File: src/rtl/if_stage.sv
// MIPS instruction-fetch stage: PC, req/ack fetch to instruction memory, and a
// registered IF/ID slot backed by a one-entry skid buffer.
module if_stage #(
  parameter logic [31:0] RESET_PC = 32'h0040_0000
) (
  input  logic        CLK,
  input  logic        RST,
  output logic        imem_req,
  output logic [31:0] imem_addr,
  input  logic        imem_ack,
  input  logic [31:0] imem_rdata,
  input  logic        stall,
  input  logic        PCSrc,
  input  logic [31:0] newPC,
  output logic [31:0] Ins,
  output logic [31:0] nextPC,
  output logic        if_valid
);

  typedef enum logic [1:0] {REQ, FULL, DROP} state_t;

  state_t      state;
  logic [31:0] pc;
  logic [31:0] pc_inc;
  logic [31:0] drop_addr;
  logic [31:0] skid_ins;
  logic [31:0] skid_npc;

  assign pc_inc = pc + 32'd4;

  // DROP keeps presenting the squashed address until memory completes it.
  always_comb begin
    imem_req  = !RST && (state != FULL);
    imem_addr = (state == DROP) ? drop_addr : pc;
  end

  always_ff @(posedge CLK) begin
    if (RST) begin
      state     <= REQ;
      pc        <= RESET_PC;
      drop_addr <= '0;
      skid_ins  <= '0;
      skid_npc  <= '0;
      Ins       <= '0;
      nextPC    <= '0;
      if_valid  <= 1'b0;
    end else if (PCSrc) begin
      pc       <= newPC & ~32'd3;
      if_valid <= 1'b0;
      case (state)
        REQ: begin
          if (!imem_ack) begin
            drop_addr <= pc;
            state     <= DROP;
          end
        end
        FULL:    state <= REQ;
        default: state <= DROP;
      endcase
    end else begin
      case (state)
        REQ: begin
          if (imem_ack) begin
            pc <= pc_inc;
            if (!if_valid || !stall) begin
              Ins      <= imem_rdata;
              nextPC   <= pc_inc;
              if_valid <= 1'b1;
            end else begin
              skid_ins <= imem_rdata;
              skid_npc <= pc_inc;
              state    <= FULL;
            end
          end else if (!stall) begin
            if_valid <= 1'b0;
          end
        end
        FULL: begin
          if (!stall) begin
            Ins      <= skid_ins;
            nextPC   <= skid_npc;
            if_valid <= 1'b1;
            state    <= REQ;
          end
        end
        default: begin
          if (imem_ack) state <= REQ;
        end
      endcase
    end
  end

endmodule

File: config.mk
export PLATFORM = ihp-sg13g2
export DESIGN_NAME = if_stage
export DESIGN_NICKNAME = d
export VERILOG_FILES = /design/src/rtl/if_stage.sv
export SDC_FILE = /design/constraint.sdc
export NUM_CORES = 1
export LEC_CHECK = 0
export BUFFER_PORTS_ARGS = -buffer_cell sg13g2_buf_1
export CAP_MARGIN = 30
export CORE_MARGIN = 24
export CORE_UTILIZATION = 40
export DETAILED_ROUTE_END_ITERATION = 10
export MAX_ROUTING_LAYER = Metal4
export PLACE_DENSITY = 0.6
export SETUP_SLACK_MARGIN = 0.3
export SLEW_MARGIN = 25
export SYNTH_ARGS = -nofsm -noshare
export SYNTH_HDL_FRONTEND = slang
export SYNTH_SLANG_ARGS = --single-unit
export TNS_END_PERCENT = 10
File: constraint.sdc
create_clock -name CLK -period 1.5 [get_ports CLK]
set_input_delay 0.075 -clock CLK [delete_from_list [all_inputs] [get_ports CLK]]
set_output_delay 0.075 -clock CLK [all_outputs]
set_load 0.1 [all_outputs]
[Yosys cells after proc, flatten, opt, wreduce, memory -nomap -nowiden]
Index checks and enable logic that the tools add are counted.
Storage, ports and cells
  bits in registers: 195
  latch bits: 0
  bits in writable memories: 0
  ROM bits: 0
  input bits: 69
  logic and storage cells: 68
  memories kept: 0
Operators by class
  $add $sub $neg: 1
  multiply operators: 0
  div/mod/pow operators: 0
  magnitude comparators: 0
  equal/unequal tests: 12
  shift-type cells: 0
  multiplexer cells: 25
  bitwise logic cells: 3
  reduce and logical (&&, ||, !) cells: 18
Operator list (count)
  two-way mux 32 bit: 10
  case mux 32 bit (2 select lines): 2
  adder 32 x 3 -> 32 bit (second input constant): 1
  != test 3 bit (second input constant): 6
  two-way mux 2 bit: 6
  AND reduction 5 bit: 2
  case mux 2 bit (2 select lines): 2
  AND reduction 4 bit: 2
  != test 2 bit (second input constant): 3
  nonzero test 2 bit: 3
  two-way mux 1 bit: 4
  AND reduction 2 bit: 2
  logical NOT 1 bit: 3
  inverter 1 bit: 3
  AND reduction 3 bit: 1
  nonzero test 3 bit: 1
  equality test 2 x 1 -> 1 bit (second input constant): 1
  equality test 2 bit (second input constant): 1
  logical NOT 2 bit: 1
  != test 2 x 1 -> 1 bit (second input constant): 1
  case mux 1 bit (2 select lines): 1
  OR reduction 2 bit: 1
  logical AND 1 bit: 1
  logical OR 1 bit: 1

[Logic depth before layout (Yosys ltp)]
Gate-level depths: netlist of the first run.
  depth in word-level cells: 6
  gate-level depth with buffers: 8

[Least setup slack after synthesis of the first run]
No wires, ideal clock.
  path type: register to register
  start: register state[0]
  end: register nextPC[21]
  library setup time: 0.127 ns
  arrival: 1.486 ns
  data required time: 1.373 ns
  setup slack: -0.114 ns
  stages on the path, launching flop included: 8
  cell sequence: dfrbpq_1 -> buf_4 -> nor2b_1 -> buf_1 -> nor2_1 -> nand2_2 -> buf_4 -> o21ai_1
Between the ends
  cells in the longest elaborated chain, start to end: 3
  elaborated cells between the ends (all ways): 8
  those cells by class: eq/ne (4); mux (1); reduce/logical (3)
Ends and longest elaborated chain
  from (decl): RTL line 22  | state_t state;
  from (signal assigned): RTL line 39  | state <= REQ;
  from (signal assigned): RTL line 54  | state <= DROP;
  from (signal assigned): RTL line 57  | FULL: state <= REQ;
  equality test 2 x 1 -> 1 bit or logical NOT 2 bit (tied branches): RTL line 61  | case (state)
  != test 2 bit (no source line) or nonzero test 2 bit (tied branches)
  AND reduction 5 bit (no source line)
  to (signal assigned): RTL line 67  | nextPC <= pc_inc;
  to (signal assigned): RTL line 81  | nextPC <= skid_npc;
  to (decl): RTL line 16  | output logic [31:0] nextPC,
Several ways; a longest one is shown, not always the timed one.
A chain may end at the register's enable or synchronous reset.

[Final worst setup path of the first run]
  start: register state[1]
  end: register skid_ins[26]
Between the ends
  cells in the longest elaborated chain, start to end: 2
Ends and longest elaborated chain
  logical NOT 2 bit: RTL line 61
  AND reduction 4 bit (no source line)
  to (signal assigned): RTL line 70  | skid_ins <= imem_rdata;
  to (decl): RTL line 26  | logic [31:0] skid_ins;
Every way passes these cells.

==> results of run 1 <==
==> cells in the mapped netlist <==
master / n / area, sq um
a21o_1: 15 / 191
a21oi_1: 131 / 1190
a221oi_1: 3 / 43.5
a22oi_1: 1 / 10.8
and2_1: 13 / 118
and3_1: 8 / 102
and4_1: 4 / 58.1
and4_2: 1 / 16.3
buf_1: 65 / 472
buf_2: 35 / 318
buf_4: 20 / 290
buf_8: 11 / 259
dfrbpq_1: 187 / 9160
inv_1: 22 / 120
mux2_1: 59 / 1070
nand2_1: 190 / 1380
nand2_2: 2 / 21.8
nand2b_1: 3 / 27.2
nand3_1: 31 / 281
nand3b_1: 3 / 38.1
nand4_1: 13 / 142
nor2_1: 113 / 820
nor2_2: 1 / 10.9
nor2b_1: 3 / 27.2
nor3_1: 57 / 517
nor3_2: 1 / 16.3
nor4_1: 9 / 98.0
nor4_2: 14 / 305
o21ai_1: 78 / 708
or2_1: 1 / 9.07
tiehi: 1 / 7.26
tielo: 1 / 7.26
xnor2_1: 47 / 682
xor2_1: 4 / 58.1
==> metal layers <==
metal   GRT usage  share of wire  vias to the layer above
Metal1          -              -                     4902
Metal4          0          0.017                        0
Metal3      0.127           0.43                      145
Metal2      0.198           0.55                     4065
Metal5          -              0                        -
==> report_power, final <==
group | internal, uW | switching, uW | total [uW]
clock | 3180 | 1620 | 4800
combinational | 539 | 1050 | 1590
sequential | 6970 | 63.0 | 7030
==> logic make-up after synthesis <==
kind of cell / count (synthesis)
AO/OA/AOI/OAI: 228
buffers and inverters: 153
AND/OR/NAND/NOR: 467
XOR/XNOR: 51
other: 2
multiplexers: 59
flip-flops: 187
==> metrics by stage <==
stage / power (uW) / hold WS (ps) / setup slack (ps) / util / area [sq um]
floorplan: 8120 / 178 / 115 / - / 20000
global placement: 8470 / 253 / 120 / 0.475 / 21600
detailed placement: 8480 / 252 / 119 / 0.475 / 21600
CTS: 13500 / 58.7 / 122 / 0.538 / 24500
global route: 13900 / 70.2 / 62.3 / 0.551 / 25100
finish: 13400 / 83.2 / 148 / 0.551 / 25100
==> worst min-delay path by stage <==
| stage | from | to | slack (ps) | depth (start not counted) |
|---|---|---|---|---|
| global placement | newPC[2] | pc[2]$_SDFFE_PP0P_ | 250 | 3 |
| global route | imem_ack | state[0]$_SDFFE_PP0P_ | 70 | 3 |
| CTS | imem_ack | state[0]$_SDFFE_PP0P_ | 60 | 3 |
| finish | imem_ack | state[0]$_SDFFE_PP0P_ | 80 | 3 |
| floorplan | newPC[29] | pc[29]$_SDFFE_PP0P_ | 180 | 2 |
| detailed placement | newPC[5] | pc[5]$_SDFFE_PP0P_ | 250 | 3 |
==> worst max-delay path: cells and delay by family (launching register included) <==
kind / cells / cell delay, ps
simple gates: 3 / 530
flops: 1 / 190
compound gates: 1 / 70
buf+inv: 4 / 420
==> sequential cells by signal, summed over array words and instances, names as in the netlist <==
| name | cells |
|---|---|
| Ins | 32 |
| drop_addr | 30 |
| if_valid | 1 |
| nextPC | 30 |
| pc | 30 |
| skid_ins | 32 |
| skid_npc | 30 |
| state | 2 |
==> repair_timing <==
| action | in CTS | in global routing |
|---|---|---|
| resized for setup | 37 | 71 |
| hold buffers | 63 | 0 |
| setup buffers | 5 | 26 |
| endpoints found under the setup margin | 167 | 208 |
| endpoints found under the hold margin | 94 | 0 |
| pin swaps | 1 | 29 |
==> area by class of cell <==
cell class                 count  share of cell area
sequential                   187               0.366
multi-input combinational    805               0.322
timing repair buffer         437               0.190
clock buffer                  50              0.0603
tie                          191              0.0553
inverter                      22             0.00478
clock inverter                 5             0.00109
==> summary.md, run 1 <==
| Metric | Value |
|---|---|
| Max stage delay on crit path | 280 ps |
| Worst-Margin Slew | 473 ps |
| CORE AREA | 45500 sq um |
| Peak VDD IR | 18.5 mV |
| CP Cell Sequence | buf_1, buf_1, nor2_2, and4_2, buf_8, buf_1, nand2_1, a21oi_1 |
| Number of I/O pins | 167 |
| Largest family of logic cells by synthesized area | simple AND/OR/NAND/NOR gates |
| Most used cell, CP | buf_1 |
| Reg2reg end | skid_ins[26]$_SDFFE_PP0P_ |
| Post-route ant nets | 0 |
| Final hold vios | 0 |
| Critical Path Sink Type | flip-flop |
| Final number of setup-violating endpoints | 0 |
| CP Class | reg2reg |
| Detailed-route via count | 9112 |
| FILL cells | 2572 |
| Die Y | 263 um |
| Setup TNS | 0 ps |
| Total GRT Usage | 0.110 |
| CTS max path bufs | 3 |
| Slew Viols, Final | 0 |
| Area growth, synth to finish | 35.0% |
| Most frequent cells in the layout | buf_1, tiehi, nand2_1 |
| Pwr dens | 535 nW/um^2 |
| Die width | 263 um |
| WL final | 41900 um |
| IO buf count | 160 |
| Avg Cell Area, Syn | 16.2 sq um |
| Synth Instances | 1147 |
| Synth warn | 1 |
| Failing checks | max-fanout violations |
| Largest net degree at the start of global routing | 17 |
| Routed wl Metal4 | 697 um |
| Setup crit start | state[1]$_SDFFE_PP0P_ |
| CP max stage cell | and4_2 |
| Lkg Pwr | 1.43 uW |
| H-tree levels | 5 |
| First-pass GRT wire length | 64700 um |
| Num CTS Buffers | 49 |
| Status | complete, but fails checks |
| Yosys reg bits | 187 |
| Clock latency at the later pin of the worst-skew pair | 370 ps |
| CTS tree | built |
| Diodes inserted | 0 |
| Flop2flop setup slack | 150 ps |
| Tmin final | 1350 ps |
| Commonest non-fill, non-tap cell in the layout | buf_1 |
| Cells after DPL | 1548 |
| Drt initial violations | 425 |
| Footprint of the multi-input gates | 8080 sq um |
| Worst setup path end | skid_ins[26]$_SDFFE_PP0P_ |
| GR Overflow Total | 0 |
| Fin crit share | 0.901 |
| Clock sink count | 187 |
| Layout Cells excl Fill | 1697 |
| Initial antenna violation count | 0 |
| Xor/xnor share of the synthesized area | 0.0399 |
| Drt pass-1 iters | 5 |
| Metal3 wire length | 18200 um |
| Worst Path Max Fanout | 8 |
| Reg area | 9180 sq um |
| CP Launch Type | flip-flop |
| Drt drc | 0 |
| Metal2 Wirelength | 23000 um |
| Initial Utilization | 0.408 |
| Row count | 56 |
| Mux cell area share after synthesis | 0.0576 |
| Register area share after synthesis | 0.493 |
| Simple-Gate Fraction of Synth Area | 0.215 |
| GP Congestion | 0.637 |
| Layout Nets | 1762 |
| Slew HR | 0.811 |
| Wire length per cell | 24.7 um |
| DP HPWL | 32700 um |
| RSZ-0062 raised after global routing | true |
| Vias per inst | 5.37 |
| Pins over their fanout limit | 1 |
| Clock transition at path regs | 30 ps |
| Required time of the critical path | 1750 ps |
| Reg2reg start | state[1]$_SDFFE_PP0P_ |
| Number of distinct library cells after synthesis | 34 |
| Worst Reg-to-Reg Cells | 8 |
| Synthesized cell area | 18600 sq um |
| Clock root buffer master | buf_8 |
| # Taps | 0 |
| Post-Route Skew | 4.93 ps |
| Vias in the first global route | 9624 |
| Die area | 69400 sq um |
| Compound-cell area share of the yosys netlist | 0.115 |
| Fmax achieved | 0.740 GHz |
| Max-cap violations | 0 |
| Critical Path AT | 1600 ps |
| Ratio of cells with drive above 1 in the final layout | 0.111 |
| Hold Crit Class | in2reg |
(Power assumes the default switching activity.)
==> run 2, diff against run 1 <==
ABC_AREA = 1   (was default)
PLACE_DENSITY = 0.61   (was 0.6)
==> summary.md, run 2 <==
| Metric | Value |
|---|---|
| Worst Path Max Fanout | 5 (was 8) |
| Number of distinct library cells after synthesis | 26 (was 34) |
| Final number of setup-violating endpoints | 62 (was 0) |
| Drt drc | 0 (unchanged) |
| Area share of the largest cell type after synthesis | 0.539 (was 0.493) |
| Number of I/O pins | 167 (unchanged) |
| GP Congestion | 0.660 (was 0.637) |
| Detailed-route via count | 9077 (was 9112) |
| Sw frac | 0.224 (was 0.203) |
| RSZ-0062 raised after global routing | true (unchanged) |
| Biggest regs | Ins (32), skid_ins (32) (unchanged) |
| Final hold vios | 0 (unchanged) |
| Cell taking the most area after synthesis | dfrbpq_1 (unchanged) |
| Top FF cell, synth | dfrbpq_1 (unchanged) |
| PnR worst setup slack | -271 ps (was 148 ps) |
| Layout Cells excl Fill | 1717 (was 1697) |
| FILL cells | 2150 (was 2572) |
| Largest cells by area after synthesis | dfrbpq_1, a21oi_1, o21ai_1 (was dfrbpq_1, nand2_1, a21oi_1) |
| Row count | 53 (was 56) |
| Largest net degree at the start of global routing | 17 (unchanged) |
| CP Launch Type | flip-flop (unchanged) |
| Most frequent cells after synthesis | a21oi_1, o21ai_1, dfrbpq_1 (was nand2_1, dfrbpq_1, a21oi_1) |
| CORE AREA | 41300 sq um (was 45500 sq um) |
| H-tree levels | 5 (unchanged) |
| Vias in the first global route | 9598 (was 9624) |
| Status | complete, but fails checks (unchanged) |
| Vias per inst | 5.29 (was 5.37) |
| Fin crit share | 1.18 (was 0.901) |
| CTS max path bufs | 3 (unchanged) |
| Most frequent cell after synthesis | a21oi_1 (was nand2_1) |
| # Taps | 0 (unchanged) |
| Commonest non-fill, non-tap cell in the layout | buf_1 (unchanged) |
| Failing checks | max-fanout violations, negative setup slack (was max-fanout violations) |
| Wire length per cell | 23.3 um (was 24.7 um) |
| IO buf count | 160 (unchanged) |
| Worst-Margin Slew | 487 ps (was 473 ps) |
| Hold Crit Class | in2reg (unchanged) |
| Clock latency at the later pin of the worst-skew pair | 380 ps (was 370 ps) |
| Routed wl Metal4 | 719 um (was 697 um) |
| Pwr dens | 563 nW/um^2 (was 535 nW/um^2) |
| Metal3 wire length | 18900 um (was 18200 um) |
| Sequential Power Share | 0.502 (was 0.524) |
| Yosys reg bits | 187 (unchanged) |
| Die width | 254 um (was 263 um) |
| Drt pass-1 iters | 4 (was 5) |
| Avg Cell Area, Syn | 15.1 sq um (was 16.2 sq um) |
| Post-route ant nets | 0 (unchanged) |
| Register area share after synthesis | 0.539 (was 0.493) |
| Ratio of cells with drive above 1 in the final layout | 0.162 (was 0.111) |
| CTS tree | built (unchanged) |
| Max Used Layer | Metal4 (unchanged) |
| Pins over their fanout limit | 1 (unchanged) |
| Critical Path Sink Type | flip-flop (unchanged) |
| Most frequent cells in the layout | buf_1, o21ai_1, tiehi (was buf_1, tiehi, nand2_1) |
| Max-cap violations | 0 (unchanged) |
| Diodes inserted | 0 (unchanged) |
| CP Class | reg2reg (unchanged) |
| Peak VDD IR | 13.2 mV (was 18.5 mV) |
| Final Cell Area | 25500 sq um (was 25100 sq um) |
| Metal2 Wirelength | 20400 um (was 23000 um) |
| Synthesized cell area | 17000 sq um (was 18600 sq um) |
| Final hold slack | 40.6 ps (was 83.2 ps) |
| Synth warn | 1 (unchanged) |
| Setup WS pre-CTS | -163 ps (was 119 ps) |
| Placed Area | 20700 sq um (was 21600 sq um) |
| Die area | 64600 sq um (was 69400 sq um) |
| Slew Viols, Final | 0 (unchanged) |
| Setup TNS | -8120 ps (was 0 ps) |
| Slew HR | 0.806 (was 0.811) |
| Post-Route Skew | 8.84 ps (was 4.93 ps) |
| WL final | 40000 um (was 41900 um) |
| Area growth, synth to finish | 49.9% (was 35.0%) |
| First-pass GRT wire length | 61500 um (was 64700 um) |
| Cells after DPL | 1575 (was 1548) |
| Die Y | 254 um (was 263 um) |
| Num CTS Buffers | 49 (unchanged) |
| Int Pwr | 11100 uW (was 10700 uW) |
| Clock root buffer master | buf_8 (unchanged) |
| NetSw | 3210 uW (was 2730 uW) |
| Total GRT Usage | 0.111 (was 0.110) |
| DP HPWL | 30600 um (was 32700 um) |
| Drt initial violations | 416 (was 425) |
| Clock power share | 0.331 (was 0.358) |
| Clock transition at path regs | 30 ps (about the same) |
| Synth Instances | 1123 (was 1147) |
| Required time of the critical path | 1750 ps (about the same) |
| Initial antenna violation count | 0 (unchanged) |
| Tmin final | 1770 ps (was 1350 ps) |
| Fmax achieved | 0.565 GHz (was 0.740 GHz) |
| Clock sink count | 187 (unchanged) |
| Combinational share of power | 0.167 (was 0.118) |
| Initial Utilization | 0.412 (was 0.408) |
| Layout Nets | 1783 (was 1762) |
| GR Overflow Total | 0 (unchanged) |
| Critical Path AT | 2020 ps (was 1600 ps) |
| Lkg Pwr | 1.18 uW (was 1.43 uW) |
run 2: cell count changes in the layout (fill, tap and decap cells not counted), sizes merged, moves of 47 or more:
| cell | delta |
|---|---|
| o21ai | +117 |
| a21oi | +96 |
| nor3 | -47 |
| nor2 | -60 |
| mux2 | -59 |
| inv | +107 |
| nand2 | -83 |
run 2: through the flow:
step                      utilization  total power (uW)
after global placement          0.503              9150
after detailed placement        0.503              9170
after CTS                       0.585             14300
final                           0.617             14300
after global routing            0.617             14800
after floorplan                     -              8610
run 2: power by group through the flow:
stage | sequential, uW | combinational (uW) | clock (uW)
after detailed placement | 7250 | 1910 | 0
final | 7200 | 2390 | 4750
after global routing | 7210 | 2550 | 5060
after CTS | 7190 | 2230 | 4830
after floorplan | 7700 | 902 | 0
after global placement | 7250 | 1900 | 0
run 2: cell families (layout without fill, tap and decap cells):
group | after synthesis | in the layout | share of synthesized area
compound gates | 465 | 465 | 0.256
xor+xnor | 18 | 18 | 0.0154
buf+inv | 237 | 642 | 0.0885
flops | 187 | 187 | 0.539
other cells | 2 | 191 | 0.000854
simple gates | 214 | 214 | 0.100
run 2: layout make-up:
type	instances	area (sq um)	area share
Clock buffer	49	1500	0.0591
Tie cell	191	1390	0.0544
Multi-Input combinational cell	697	6660	0.261
Inverter	129	753	0.0296
Clock inverter	5	27.2	0.00107
Sequential cell	187	9170	0.360
Timing Repair Buffer	459	5970	0.234
run 2: routing by layer:
layer / GRT usage / up-vias
Metal5: - / -
Metal2: 0.189 / 4018
Metal3: 0.137 / 148
Metal1: - / 4911
Metal4: 0 / 0
run 2: what timing repair did:
action / in CTS / in global routing
pin swaps: 39 / 97
setup endpoints to repair: 183 / 188
hold endpoints to repair: 95 / 0
setup buffers: 14 / 11
hold buffers: 63 / 0
resized for setup: 115 / 170
run 2: critical path: stages, from the launching register on:
cell and delay, ps:
dfrbpq_2 190, nand2_2 60, nor3_2 90, nand4_1 120, buf_2 110, nor3_2 110
buf_8 110, nand4_1 110, buf_2 130, buf_2 80, nor3_2 150, nand4_1 160
nand3_1 80, nand2_1 60, a21oi_1 70
run 2: worst paths after layout:
check | slack [ps] | start | endpoint | depth (start not counted)
worst max-delay path | -270 | pc[3]$_SDFFE_PP0P_ | nextPC[30]$_SDFFE_PP0P_ | 14
worst min-delay path | 40 | PCSrc | pc[22]$_SDFFE_PP1P_ | 4
worst max register to register | -270 | pc[3]$_SDFFE_PP0P_ | nextPC[30]$_SDFFE_PP0P_ | 14
worst min register to register | 290 | skid_npc[2]$_SDFFE_PP0P_ | skid_npc[2]$_SDFFE_PP0P_ | 2
